File: src/rtl/adcemu_tx_pkg.sv
// rtl/adcemu_tx_pkg.sv - shared constants, pattern codes and slip saturation for the ADC emulator
package adcemu_tx_pkg;

  localparam int NCH      = 4;
  localparam int LANE_W   = 6;
  localparam int SAMPLE_W = 2 * LANE_W;
  localparam int NLANE    = 2 * NCH;
  localparam int SLIP_W   = 3;

  localparam logic [LANE_W-1:0]   FRAME_PAT = 6'b111000;
  localparam logic [SLIP_W-1:0]   SLIP_MAX  = 3'd5;
  localparam logic [SAMPLE_W-1:0] RAMP_STEP = 12'd1;

  typedef enum logic [3:0] {
    PAT_DIN  = 4'd0,
    PAT_ZERO = 4'd1,
    PAT_ONES = 4'd2,
    PAT_ALT  = 4'd3,
    PAT_RAMP = 4'd4,
    PAT_USER = 4'd5
  } pat_e;

  function automatic logic [SLIP_W-1:0] sat_slip(input logic [SLIP_W-1:0] s);
    return (s > SLIP_MAX) ? SLIP_MAX : s;
  endfunction

endpackage

File: src/rtl/adcemu_tx_if.sv
// rtl/adcemu_tx_if.sv - control inputs and lane outputs of the ADC emulator
interface adcemu_tx_if
  import adcemu_tx_pkg::*;
  ();

  logic                       en;
  logic [3:0]                 pat_type;
  logic [SAMPLE_W-1:0]        user_word;
  logic [NCH*SAMPLE_W-1:0]    din;
  logic [(NLANE+1)*SLIP_W-1:0] slip;
  logic                       slip_ld;
  logic [NLANE*LANE_W-1:0]    dout;
  logic [LANE_W-1:0]          fr;
  logic                       sync;
  logic [31:0]                smp_cnt;

  modport master (
    output en, pat_type, user_word, din, slip, slip_ld,
    input  dout, fr, sync, smp_cnt
  );

  modport slave (
    input  en, pat_type, user_word, din, slip, slip_ld,
    output dout, fr, sync, smp_cnt
  );

endinterface

File: src/rtl/adcemu_lane_slip.sv
// rtl/adcemu_lane_slip.sv - one lane: delays the serial bit stream by k bits using the previous word
module adcemu_lane_slip
  import adcemu_tx_pkg::*;
(
  input  logic              clk,
  input  logic              rst_n,
  input  logic [LANE_W-1:0] cur,
  input  logic [SLIP_W-1:0] slip,
  input  logic              load,
  output logic [LANE_W-1:0] word
);

  logic [LANE_W-1:0]   prev;
  logic [SLIP_W-1:0]   k;
  logic [2*LANE_W-1:0] cat;

  assign cat = {prev, cur};

  // The output uses the slip held before this edge, so a new load takes effect one word later.
  always_ff @(posedge clk or negedge rst_n) begin
    if (!rst_n) begin
      prev <= '0;
      k    <= '0;
      word <= '0;
    end else begin
      prev <= cur;
      word <= cat[k +: LANE_W];
      if (load) begin
        k <= sat_slip(slip);
      end
    end
  end

endmodule

File: src/rtl/adcemu_tx.sv
// rtl/adcemu_tx.sv - pattern generator plus per-lane slip stage producing the emulated ADC lane stream
module adcemu_tx
  import adcemu_tx_pkg::*;
(
  input  logic        clk,
  input  logic        rst_n,
  adcemu_tx_if.slave  bus
);

  logic [SAMPLE_W-1:0]     ramp;
  logic                    alt;
  logic [SAMPLE_W-1:0]     gen_word;
  logic [NCH*SAMPLE_W-1:0] s1_next;
  logic [NCH*SAMPLE_W-1:0] s1_data;
  logic                    s1_valid;
  logic                    s1_sync;
  logic                    sync_q;
  logic [31:0]             cnt_q;
  logic [NLANE*LANE_W-1:0] dout_w;
  logic [LANE_W-1:0]       fr_w;

  always_comb begin
    gen_word = '0;
    case (bus.pat_type)
      PAT_ONES: gen_word = 12'hFFF;
      PAT_ALT:  gen_word = alt ? 12'h555 : 12'hAAA;
      PAT_RAMP: gen_word = ramp;
      PAT_USER: gen_word = bus.user_word;
      default:  gen_word = '0;
    endcase
    s1_next = '0;
    for (int ch = 0; ch < NCH; ch++) begin
      if (!bus.en) begin
        s1_next[ch*SAMPLE_W +: SAMPLE_W] = '0;
      end else if (bus.pat_type == PAT_DIN) begin
        s1_next[ch*SAMPLE_W +: SAMPLE_W] = bus.din[ch*SAMPLE_W +: SAMPLE_W];
      end else begin
        s1_next[ch*SAMPLE_W +: SAMPLE_W] = gen_word;
      end
    end
  end

  // Ramp and alternation phase run on EN alone so pattern switches never restart them.
  always_ff @(posedge clk or negedge rst_n) begin
    if (!rst_n) begin
      s1_data  <= '0;
      s1_valid <= 1'b0;
      s1_sync  <= 1'b0;
      ramp     <= '0;
      alt      <= 1'b0;
    end else begin
      s1_data  <= s1_next;
      s1_valid <= bus.en;
      s1_sync  <= bus.en && (ramp == '0);
      if (bus.en) begin
        ramp <= ramp + RAMP_STEP;
        alt  <= ~alt;
      end
    end
  end

  always_ff @(posedge clk or negedge rst_n) begin
    if (!rst_n) begin
      sync_q <= 1'b0;
      cnt_q  <= '0;
    end else begin
      sync_q <= s1_sync;
      if (s1_valid) begin
        cnt_q <= cnt_q + 32'd1;
      end
    end
  end

  // Lane 2i carries channel i bits 5:0, lane 2i+1 bits 11:6, matching the flat sample packing.
  for (genvar l = 0; l < NLANE; l++) begin : g_lane
    adcemu_lane_slip u_slip (
      .clk   (clk),
      .rst_n (rst_n),
      .cur   (s1_data[l*LANE_W +: LANE_W]),
      .slip  (bus.slip[l*SLIP_W +: SLIP_W]),
      .load  (bus.slip_ld),
      .word  (dout_w[l*LANE_W +: LANE_W])
    );
  end

  adcemu_lane_slip u_frame_slip (
    .clk   (clk),
    .rst_n (rst_n),
    .cur   (FRAME_PAT),
    .slip  (bus.slip[NLANE*SLIP_W +: SLIP_W]),
    .load  (bus.slip_ld),
    .word  (fr_w)
  );

  assign bus.dout    = dout_w;
  assign bus.fr      = fr_w;
  assign bus.sync    = sync_q;
  assign bus.smp_cnt = cnt_q;

endmodule

File: src/flat_wrapper.sv
// flat-port wrapper written by rule: the top's interface ports become plain ports
module adcemu_tx_flat import adcemu_tx_pkg::*;
  (clk, rst_n, bus_en, bus_pat_type, bus_user_word, bus_din, bus_slip, bus_slip_ld, bus_dout, bus_fr, bus_sync, bus_smp_cnt);
  adcemu_tx_if bus_i ();
  input  logic clk;
  input  logic rst_n;
  input wire logic [$bits(bus_i.en)-1:0] bus_en;
  input wire logic [$bits(bus_i.pat_type)-1:0] bus_pat_type;
  input wire logic [$bits(bus_i.user_word)-1:0] bus_user_word;
  input wire logic [$bits(bus_i.din)-1:0] bus_din;
  input wire logic [$bits(bus_i.slip)-1:0] bus_slip;
  input wire logic [$bits(bus_i.slip_ld)-1:0] bus_slip_ld;
  output wire logic [$bits(bus_i.dout)-1:0] bus_dout;
  output wire logic [$bits(bus_i.fr)-1:0] bus_fr;
  output wire logic [$bits(bus_i.sync)-1:0] bus_sync;
  output wire logic [$bits(bus_i.smp_cnt)-1:0] bus_smp_cnt;
  assign bus_i.en = bus_en;
  assign bus_i.pat_type = bus_pat_type;
  assign bus_i.user_word = bus_user_word;
  assign bus_i.din = bus_din;
  assign bus_i.slip = bus_slip;
  assign bus_i.slip_ld = bus_slip_ld;
  assign bus_dout = bus_i.dout;
  assign bus_fr = bus_i.fr;
  assign bus_sync = bus_i.sync;
  assign bus_smp_cnt = bus_i.smp_cnt;
  adcemu_tx u_core (.clk(clk), .rst_n(rst_n), .bus(bus_i));
endmodule
File: config.mk
export PLATFORM = asap7
export DESIGN_NAME = adcemu_tx_flat
export DESIGN_NICKNAME = d
export VERILOG_FILES = /design/src/rtl/adcemu_tx_pkg.sv /design/src/rtl/adcemu_tx_if.sv /design/src/rtl/adcemu_lane_slip.sv /design/src/rtl/adcemu_tx.sv /design/src/flat_wrapper.sv
export SDC_FILE = /design/constraint.sdc
export NUM_CORES = 1
export LEC_CHECK = 0
export ABC_AREA = 1
export BUFFER_PORTS_ARGS = -buffer_cell BUFx2_ASAP7_75t_R
export CORE_AREA = 2.5 2.5 25.5 25.7
export CORNER = BC
export CTS_CLUSTER_SIZE = 28
export DETAILED_ROUTE_END_ITERATION = 16
export DIE_AREA = 0 0 28 28.2
export GPL_ROUTABILITY_DRIVEN = 0
export MAX_ROUTING_LAYER = M5
export PLACE_DENSITY = 0.5
export SLEW_MARGIN = 10
export SYNTH_ARGS = -nofsm -noshare
export SYNTH_HDL_FRONTEND = slang
export SYNTH_SLANG_ARGS = --single-unit
File: constraint.sdc
# times in ps, capacitances in fF
create_clock -name clk -period 230 [get_ports clk]
set_clock_uncertainty 10 [all_clocks]
set_input_delay 11.5 -clock clk [delete_from_list [all_inputs] [get_ports clk]]
set_output_delay 11.5 -clock clk [all_outputs]
set_load 5 [all_outputs]
==> results of run 1 <==
[area by class of cell]
| type | count | area share |
|---|---|---|
| sequential | 226 | 0.359 |
| multi-input combinational | 775 | 0.327 |
| timing repair buffer | 599 | 0.189 |
| tie | 227 | 0.0416 |
| inverter | 209 | 0.0391 |
| clock buffer | 22 | 0.0223 |
| tap | 170 | 0.0208 |
| clock inverter | 3 | 0.00104 |
[where the power goes]
| part | internal (uW) | switching (uW) | total, uW |
|---|---|---|---|
| registers | 1280 | 134 | 1420 |
| logic | 601 | 773 | 1370 |
| clock network | 641 | 542 | 1180 |
[sequential cells by signal, summed over array words and instances, names as in the netlist]
signal / count
u_core.u_frame_slip.word: 6
u_core.s1_valid: 1
u_core.bus.smp_cnt: 32
u_core.alt: 1
u_core.u_frame_slip.prev: 1
u_core.ramp: 12
u_core.s1_data: 48
u_core.g_lane.u_slip.prev: 48
u_core.bus.sync: 1
u_core.g_lane.u_slip.k: 24
u_core.s1_sync: 1
u_core.u_frame_slip.k: 3
u_core.g_lane.u_slip.word: 48
[worst max-delay path, stage by stage (launching register included)]
cell and delay [ps]:
DFFASRHQNx1 57, NOR2x2 16, NAND2x2 14, NOR2x2 15, NAND2x2 25, INVx3 9
NAND2x2 11, NOR2x1 9, XOR2x2 25
[worst max path at each step]
stage	from	end	slack [ps]	cells past startpoint
3_3_place_gp	u_core.bus.smp_cnt[0]$_DFFE_PN0P_	u_core.bus.smp_cnt[11]$_DFFE_PN0P_	26	8
3_5_place_dp	u_core.bus.smp_cnt[0]$_DFFE_PN0P_	u_core.bus.smp_cnt[11]$_DFFE_PN0P_	23	8
6_report	u_core.bus.smp_cnt[0]$_DFFE_PN0P_	u_core.bus.smp_cnt[11]$_DFFE_PN0P_	21	8
5_1_grt	u_core.bus.smp_cnt[0]$_DFFE_PN0P_	u_core.bus.smp_cnt[11]$_DFFE_PN0P_	12	8
2_1_floorplan	u_core.s1_valid$_DFF_PN0_	u_core.bus.smp_cnt[11]$_DFFE_PN0P_	30	8
4_1_cts	u_core.bus.smp_cnt[0]$_DFFE_PN0P_	u_core.bus.smp_cnt[11]$_DFFE_PN0P_	19	8
[placed cells by master, fill, tap and decap left out, drive strengths merged]
| cell | netlist | layout |
|---|---|---|
| NAND3 | 4 | 4 |
| AND2 | 62 | 62 |
| AOI211 | 7 | 7 |
| AND3 | 29 | 29 |
| DFFASRHQN | 226 | 226 |
| INV | 209 | 212 |
| AOI21 | 74 | 74 |
| AO221 | 6 | 6 |
| OA22 | 5 | 5 |
| TIEHI | 1 | 227 |
| OAI21 | 55 | 55 |
| NOR2 | 150 | 150 |
| NAND2 | 156 | 156 |
| OA211 | 13 | 13 |
| XNOR2 | 2 | 2 |
| OR3 | 5 | 5 |
| XOR2 | 21 | 21 |
| AO22 | 9 | 9 |
| NOR3 | 5 | 5 |
| AND4 | 8 | 8 |
| BUF | 56 | 621 |
| AO21 | 135 | 135 |
| OA21 | 29 | 29 |
[logic make-up (layout without fill, tap and decap cells)]
group / Yosys count / count (layout) / share of synthesized area
simple gates: 419 / 419 / 0.220
other cells: 1 / 227 / 0.000247
xor+xnor: 23 / 23 / 0.0210
buf+inv: 265 / 833 / 0.0760
flops: 226 / 226 / 0.484
compound gates: 333 / 333 / 0.200
[metal layers]
metal,share of wire,global-route usage
M6,0,-
M3,0.49,0.140
M4,0.069,0.0183
M2,0.40,0.149
M7,0,-
M5,0.043,0.0184
[metrics by stage]
step	setup slack [ps]	total power (uW)	hold WS, ps	cells	instance area, um^2
3_5_place_dp	23.0	2680	15.2	1832	206
2_1_floorplan	29.7	2380	-15.4	1493	187
3_3_place_gp	25.9	2680	15.4	1832	206
4_1_cts	18.5	4010	-0.173	2229	238
5_1_grt	12.3	4130	0.564	2231	238
6_report	21.0	3970	2.67	2231	238
[timing repair]
item | in CTS | in global routing
hold buffers | 372 | 2
hold endpoints to repair | 271 | 2
setup buffers | 0 | 0
==> run metrics, run 1 <==
outcome=finished, final reports clean; Hold Path End=u_core.s1_data[27]$_DFF_PN0_; Top FF cell, synth=DFFASRHQNx1; Ports=182; pwr dens=16700 mW/mm^2; fin nets=2148; Slew HR=0.610; worst hold path depth=7; ys async rst share=1.00; Required @ worst endpoint=269 ps; Reg clk slew, reported paths=approximately 14 ps; count of pins over their slew limit=0; Post-synth top cells=226 x DFFASRHQNx1, 203 x INVx1, 147 x NAND2x1; CTS resizes=0; count leader, synth=DFFASRHQNx1; DPL Wire Length=~3300 um; First-pass DRT Iterations=4; fin crit period=roughly 210 ps; CTS H-tree lvls=1; Worst-Skew Late Latency=roughly 65 ps; Post-Synthesis Cell Area=between 150 and 200 um^2; hold wc startpoint=bus_din[27]; M3 WL=2190 um; final setup vio count=0; largest net degree at the start of global routing=58; # clock sinks=about 230; crit path capture type=flop; Starting Density=0.336; final hold vios=0; Achievable Freq=between 4000 and 5000 MHz; synthesized area per cell=about 0.14 um^2; Tightest Pin Transition=roughly 120 ps; CTS root buffer=BUFx8; worst reg2reg startpoint=u_core.bus.smp_cnt[0]$_DFFE_PN0P_; RSZ-0062 raised after global routing=false; yosys warns=1; GRT Util Overall=0.0874; post-synthesis register bit count=226; register area=~86 um^2; post-synthesis sequential area ratio=0.484; area of the core=around 530 um^2; Multi-input gate area=78.0 um^2; Worst setup SP type=flop; # fillers=approximately 2900; CP max FO=7; main area contributors after synthesis=DFFASRHQNx1 48%, NAND2x1 7.3%, NOR2x1 6.9%; Reg2Reg Setup Slack=roughly 21 ps; Post-Route Setup TNS=0 ps; Unique masters post-synth=32; CTS tree=built; die area=between 700 and 800 um^2; Initial DRC Count=around 240; cell taking the most area after synthesis=DFFASRHQNx1; port buffer count=approximately 180; Max Cap Violations=0; CP arrival=~250 ps; kind of critical path=flop to flop; routed wl M4=just over 300 um; maximum vdd drop=between 6000 and 7000 uV; drt total wl=4460 um; share of cells above drive strength 1=0.380; wl on M2=between 1500 and 2000 um; first-pass GRT wire length=~6900 um; area share of the largest cell type after synthesis=0.484; vias post-DR=roughly 13000; Die X=around 28 um; GRT overflow=0; row count=between 80 and 90; Syn Inst Count=about 1300; number of remaining DRC errors=0; cts bufs inserted=15; Final Cycle Share=0.909; Worst Reg-to-Reg Cells=8; clock buffer depth=3; LEAKAGE=between 0.1 and 0.15 uW; area delta synth->final=34.6%; Final ANT Viol Nets=0; Diodes inserted=0; Util after Layout=0.453; WL/cell=roughly 2 um; vias in the first global route=~13000; HP Class=primary input to flop; reg-to-reg critical path endpoint=u_core.bus.smp_cnt[11]$_DFFE_PN0P_; Die Ht=between 20 and 30 um; vias per cell=approximately 6
(Power assumes the default switching activity.)
==> inputs of run 2 (changes only) <==
Settings changed: CORE_AREA 2.5 2.5 25.5 25.7 to 2.5 2.5 27.4 27.6, DIE_AREA 0 0 28 28.2 to 0 0 29.9 30.1, SYNTH_HIERARCHICAL set to 1, SYNTH_MINIMUM_KEEP_SIZE set to 0.
==> run 2 against run 1 <==
- count of clock-buffer cells in the layout grew 2
- fmax is 0.11% higher
- via count is 11% higher
- register-to-register slack barely moved
- core utilization fell by 1.5 points
- synthesized area grew 18%
- global-route usage is 0.17 points higher
- first-iteration DRC count is 2.1% lower
- wire length rose by 14%
- critical path type unchanged
- critical endpoint is now u_core/bus.smp_cnt[26]$_DFFE_PN0P_
==> run metrics, run 2 <==
vias post-DR=14900 (was 13400); Tightest Pin Transition=128 ps (was 125 ps); Worst Slack Setup Final=21.2 ps (was 21.0 ps); overall power=4150 uW (was 3970 uW); adder-cell share of the synthesized area=0 (unchanged); crit path cell chain=INVx5, NAND3x2, NOR2x2, NAND2x2, NOR2x2, AND2x4, NOR2x2 (was NOR2x2, NAND2x2, NOR2x2, NAND2x2, INVx3, NAND2x2, NOR2x1, XOR2x2); Final Cycle Share=0.908 (was 0.909); Max Cap Violations=0 (unchanged); top flop regs=u_core/g_lane.u_slip/prev: 48 flops, u_core/g_lane.u_slip/word: 48 flops, u_core/s1_data: 48 flops (was u_core.g_lane.u_slip.prev: 48 flops, u_core.g_lane.u_slip.word: 48 flops, u_core.s1_data: 48 flops); final hold vios=0 (unchanged); Achievable Freq=4790 MHz (was 4780 MHz); # fillers=3270 (was 2862); GRT overflow=0 (unchanged); xor/xnor cell area share of the yosys netlist=0.0186 (was 0.0210); crit path capture type=flop (unchanged); CP arrival=251 ps (was 248 ps); vias in the first global route=14600 (was 12800); count leader, synth=NAND2x1 (was DFFASRHQNx1); Required @ worst endpoint=273 ps (was 269 ps); # clock sinks=231 (was 226); share of cells above drive strength 1=0.369 (was 0.380); pwr dens=15300 mW/mm^2 (was 16700 mW/mm^2); CP max FO=6 (was 7); vias per cell=6.00 (was 6.02); Worst setup SP type=flop (unchanged); Post-Synthesis Cell Area=209 um^2 (was 177 um^2); Worst-Skew Late Latency=69 ps (was 65 ps); Diodes inserted=0 (unchanged); Post-Route Setup TNS=0 ps (unchanged); port buffer count=181 (unchanged); clock buffer depth=3 (unchanged); count of pins over their slew limit=0 (unchanged); commonest non-fill, non-tap cell in the layout=BUFx2 (unchanged); Post-synth top cells=236 x NAND2x1, 231 x DFFASRHQNx1, 221 x INVx1 (was 226 x DFFASRHQNx1, 203 x INVx1, 147 x NAND2x1); outcome=finished, final reports clean (unchanged); cts bufs inserted=16 (was 15); HP Class=primary input to flop (unchanged); Reg clk slew, reported paths=14 ps (about the same); Ports=182 (unchanged); area share of the largest cell type after synthesis=0.420 (was 0.484); CTS tree=built (unchanged); yosys warns=42 (was 1); final setup vio count=0 (unchanged); Slew HR=0.599 (was 0.610); first-pass GRT wire length=7960 um (was 6850 um); post-synthesis simple-gate area fraction=0.249 (was 0.220); Critical Path Most Common Cell=NOR2x2 (was NAND2x2); LEAKAGE=0.138 uW (was 0.116 uW); First-pass DRT Iterations=4 (unchanged); DPL Wire Length=3850 um (was 3320 um); ys async rst share=1.00 (unchanged); routed wl M4=340 um (was 306 um); post-synthesis register bit count=231 (was 226); post-synthesis sequential area ratio=0.420 (was 0.484); drt total wl=5090 um (was 4460 um); Syn Inst Count=1477 (was 1267); largest net degree at the start of global routing=56 (was 58); wl on M2=2000 um (was 1770 um); critical path's largest stage delay=65 ps (was 57 ps); synthesized area per cell=0.141 um^2 (was 0.140 um^2); Unique masters post-synth=31 (was 32); CTS H-tree lvls=1 (unchanged); main area contributors after synthesis=DFFASRHQNx1 42%, AOI21x1 12%, NAND2x1 9.9% (was DFFASRHQNx1 48%, NAND2x1 7.3%, NOR2x1 6.9%); area of the core=617 um^2 (was 527 um^2); fin crit period=209 ps (about the same); WL/cell=2.04 um (was 2.00 um); row count=92 (was 85); GRT Util Overall=0.0891 (was 0.0874); highest metal used=M5 (unchanged); Multi-input gate area=100 um^2 (was 78.0 um^2); CTS root buffer=BUFx8 (unchanged); die area=900 um^2 (was 790 um^2); post-synthesis compound-gate area fraction=0.212 (was 0.200); register area=87.6 um^2 (was 85.7 um^2); main combinational cell family by area after synthesis=simple AND/OR/NAND/NOR gates (unchanged); RSZ-0062 raised after global routing=false (unchanged); maximum vdd drop=5840 uV (was 6500 uV); Top FF cell, synth=DFFASRHQNx1 (unchanged); highest-delay cell along the critical path=DFFASRHQNx1 (unchanged); fin nets=2393 (was 2148); Starting Density=0.338 (was 0.336); kind of critical path=flop to flop (unchanged); Die Ht=30.1 um (was 28.2 um); Initial DRC Count=237 (was 242); Final ANT Viol Nets=0 (unchanged); number of remaining DRC errors=0 (unchanged); Die X=29.9 um (was 28 um); area delta synth->final=29.5% (was 34.6%); Post-CTS Setup Repair Bufs=0 (unchanged); dpl ws=24.4 ps (was 23.0 ps); cell taking the most area after synthesis=DFFASRHQNx1 (unchanged); M3 WL=2520 um (was 2190 um); most frequent cells in the layout=594 x BUFx2, 240 x TIEHIx1, 236 x NAND2x1 (was 558 x BUFx2, 227 x TIEHIx1, 226 x DFFASRHQNx1)
-- run 2: cell count changes after synthesis, moves of 25 or more --
cell | before | now
AND2x2 | 62 | 23
AO21x1 | 135 | 14
AOI21x1 | 74 | 216
BUFx2 | 53 | 8
NAND2x1 | 147 | 236
NAND2x2 | 9 | 95
NOR2x1 | 139 | 106
OA21x2 | 29 | 4
OAI21x1 | 55 | 128
-- run 2: worst paths after layout --
| check | startpoint | end | slack (ps) | cells past startpoint |
|---|---|---|---|---|
| max | u_core/s1_valid$_DFF_PN0_ | u_core/bus.smp_cnt[26]$_DFFE_PN0P_ | 21 | 7 |
| max reg2reg | u_core/s1_valid$_DFF_PN0_ | u_core/bus.smp_cnt[26]$_DFFE_PN0P_ | 21 | 7 |
| min | bus_user_word[1] | u_core/s1_data[1]$_DFF_PN0_ | 0.6 | 5 |
| max in group asynchronous | rst_n | u_core/g_lane[0].u_slip/prev[0]$_DFF_PN0_ | 114 | 6 |
| min in group asynchronous | rst_n | u_core/g_lane[3].u_slip/word[3]$_DFF_PN0_ | 2 | 5 |
| min reg2reg | u_core/s1_data[30]$_DFF_PN0_ | u_core/g_lane[5].u_slip/prev[0]$_DFF_PN0_ | 20 | 1 |
-- run 2: cell families (layout without fill, tap and decap cells) --
family                 count (synthesis)  after routing
XOR/XNOR                              24             24
AND/OR/NAND/NOR                      511            511
flip-flops                           231            231
buffers and inverters                320            914
AO/OA/AOI/OAI                        380            380
other                                 11            248
-- run 2: critical path, delay by kind of cell, from the launching register on --
family | cells | cell delay [ps]
flops | 1 | 65
simple gates | 6 | 100
buf+inv | 1 | 15
-- run 2: layout make-up --
type	instances	area share
Clock buffer	24	0.0222
Clock inverter	4	0.00324
Inverter	253	0.0443
Multi-Input combinational cell	915	0.370
Sequential cell	231	0.324
Tap cell	184	0.0199
Tie cell	248	0.0401
Timing Repair Buffer	633	0.176
-- run 2: per-layer routing --
layer / vias up / global-route usage
M5: 0 / 0.0173
M6: 0 / -
M2: 8364 / 0.151
M7: - / -
M4: 146 / 0.0202
M3: 488 / 0.143
M1: 5951 / -
-- run 2: repair_timing --
| action | 4_1_cts | 5_1_grt |
|---|---|---|
| endpoints found under the hold margin | 319 | 0 |
| resized for setup | 0 | 0 |
| hold buffers | 412 | 0 |
| setup endpoints to repair | 0 | 0 |
-- run 2: through the flow --
stage / util / instance area, um^2 / cells / hold slack, ps
after floorplan: - / 219 / 1714 / -15.4
after global placement: 0.378 / 233 / 2052 / 9.98
after detailed placement: 0.378 / 233 / 2052 / 9.86
after CTS: 0.438 / 270 / 2492 / 0.211
after global routing: 0.438 / 270 / 2492 / 1.25
final: 0.438 / 270 / 2492 / 0.611
-- run 2: power by group --
part           total, uW  leakage [uW]  switching [uW]  internal (uW)
combinational       1410         0.108             865            545
clock               1330       0.00627             590            739
sequential          1410        0.0247             132           1270
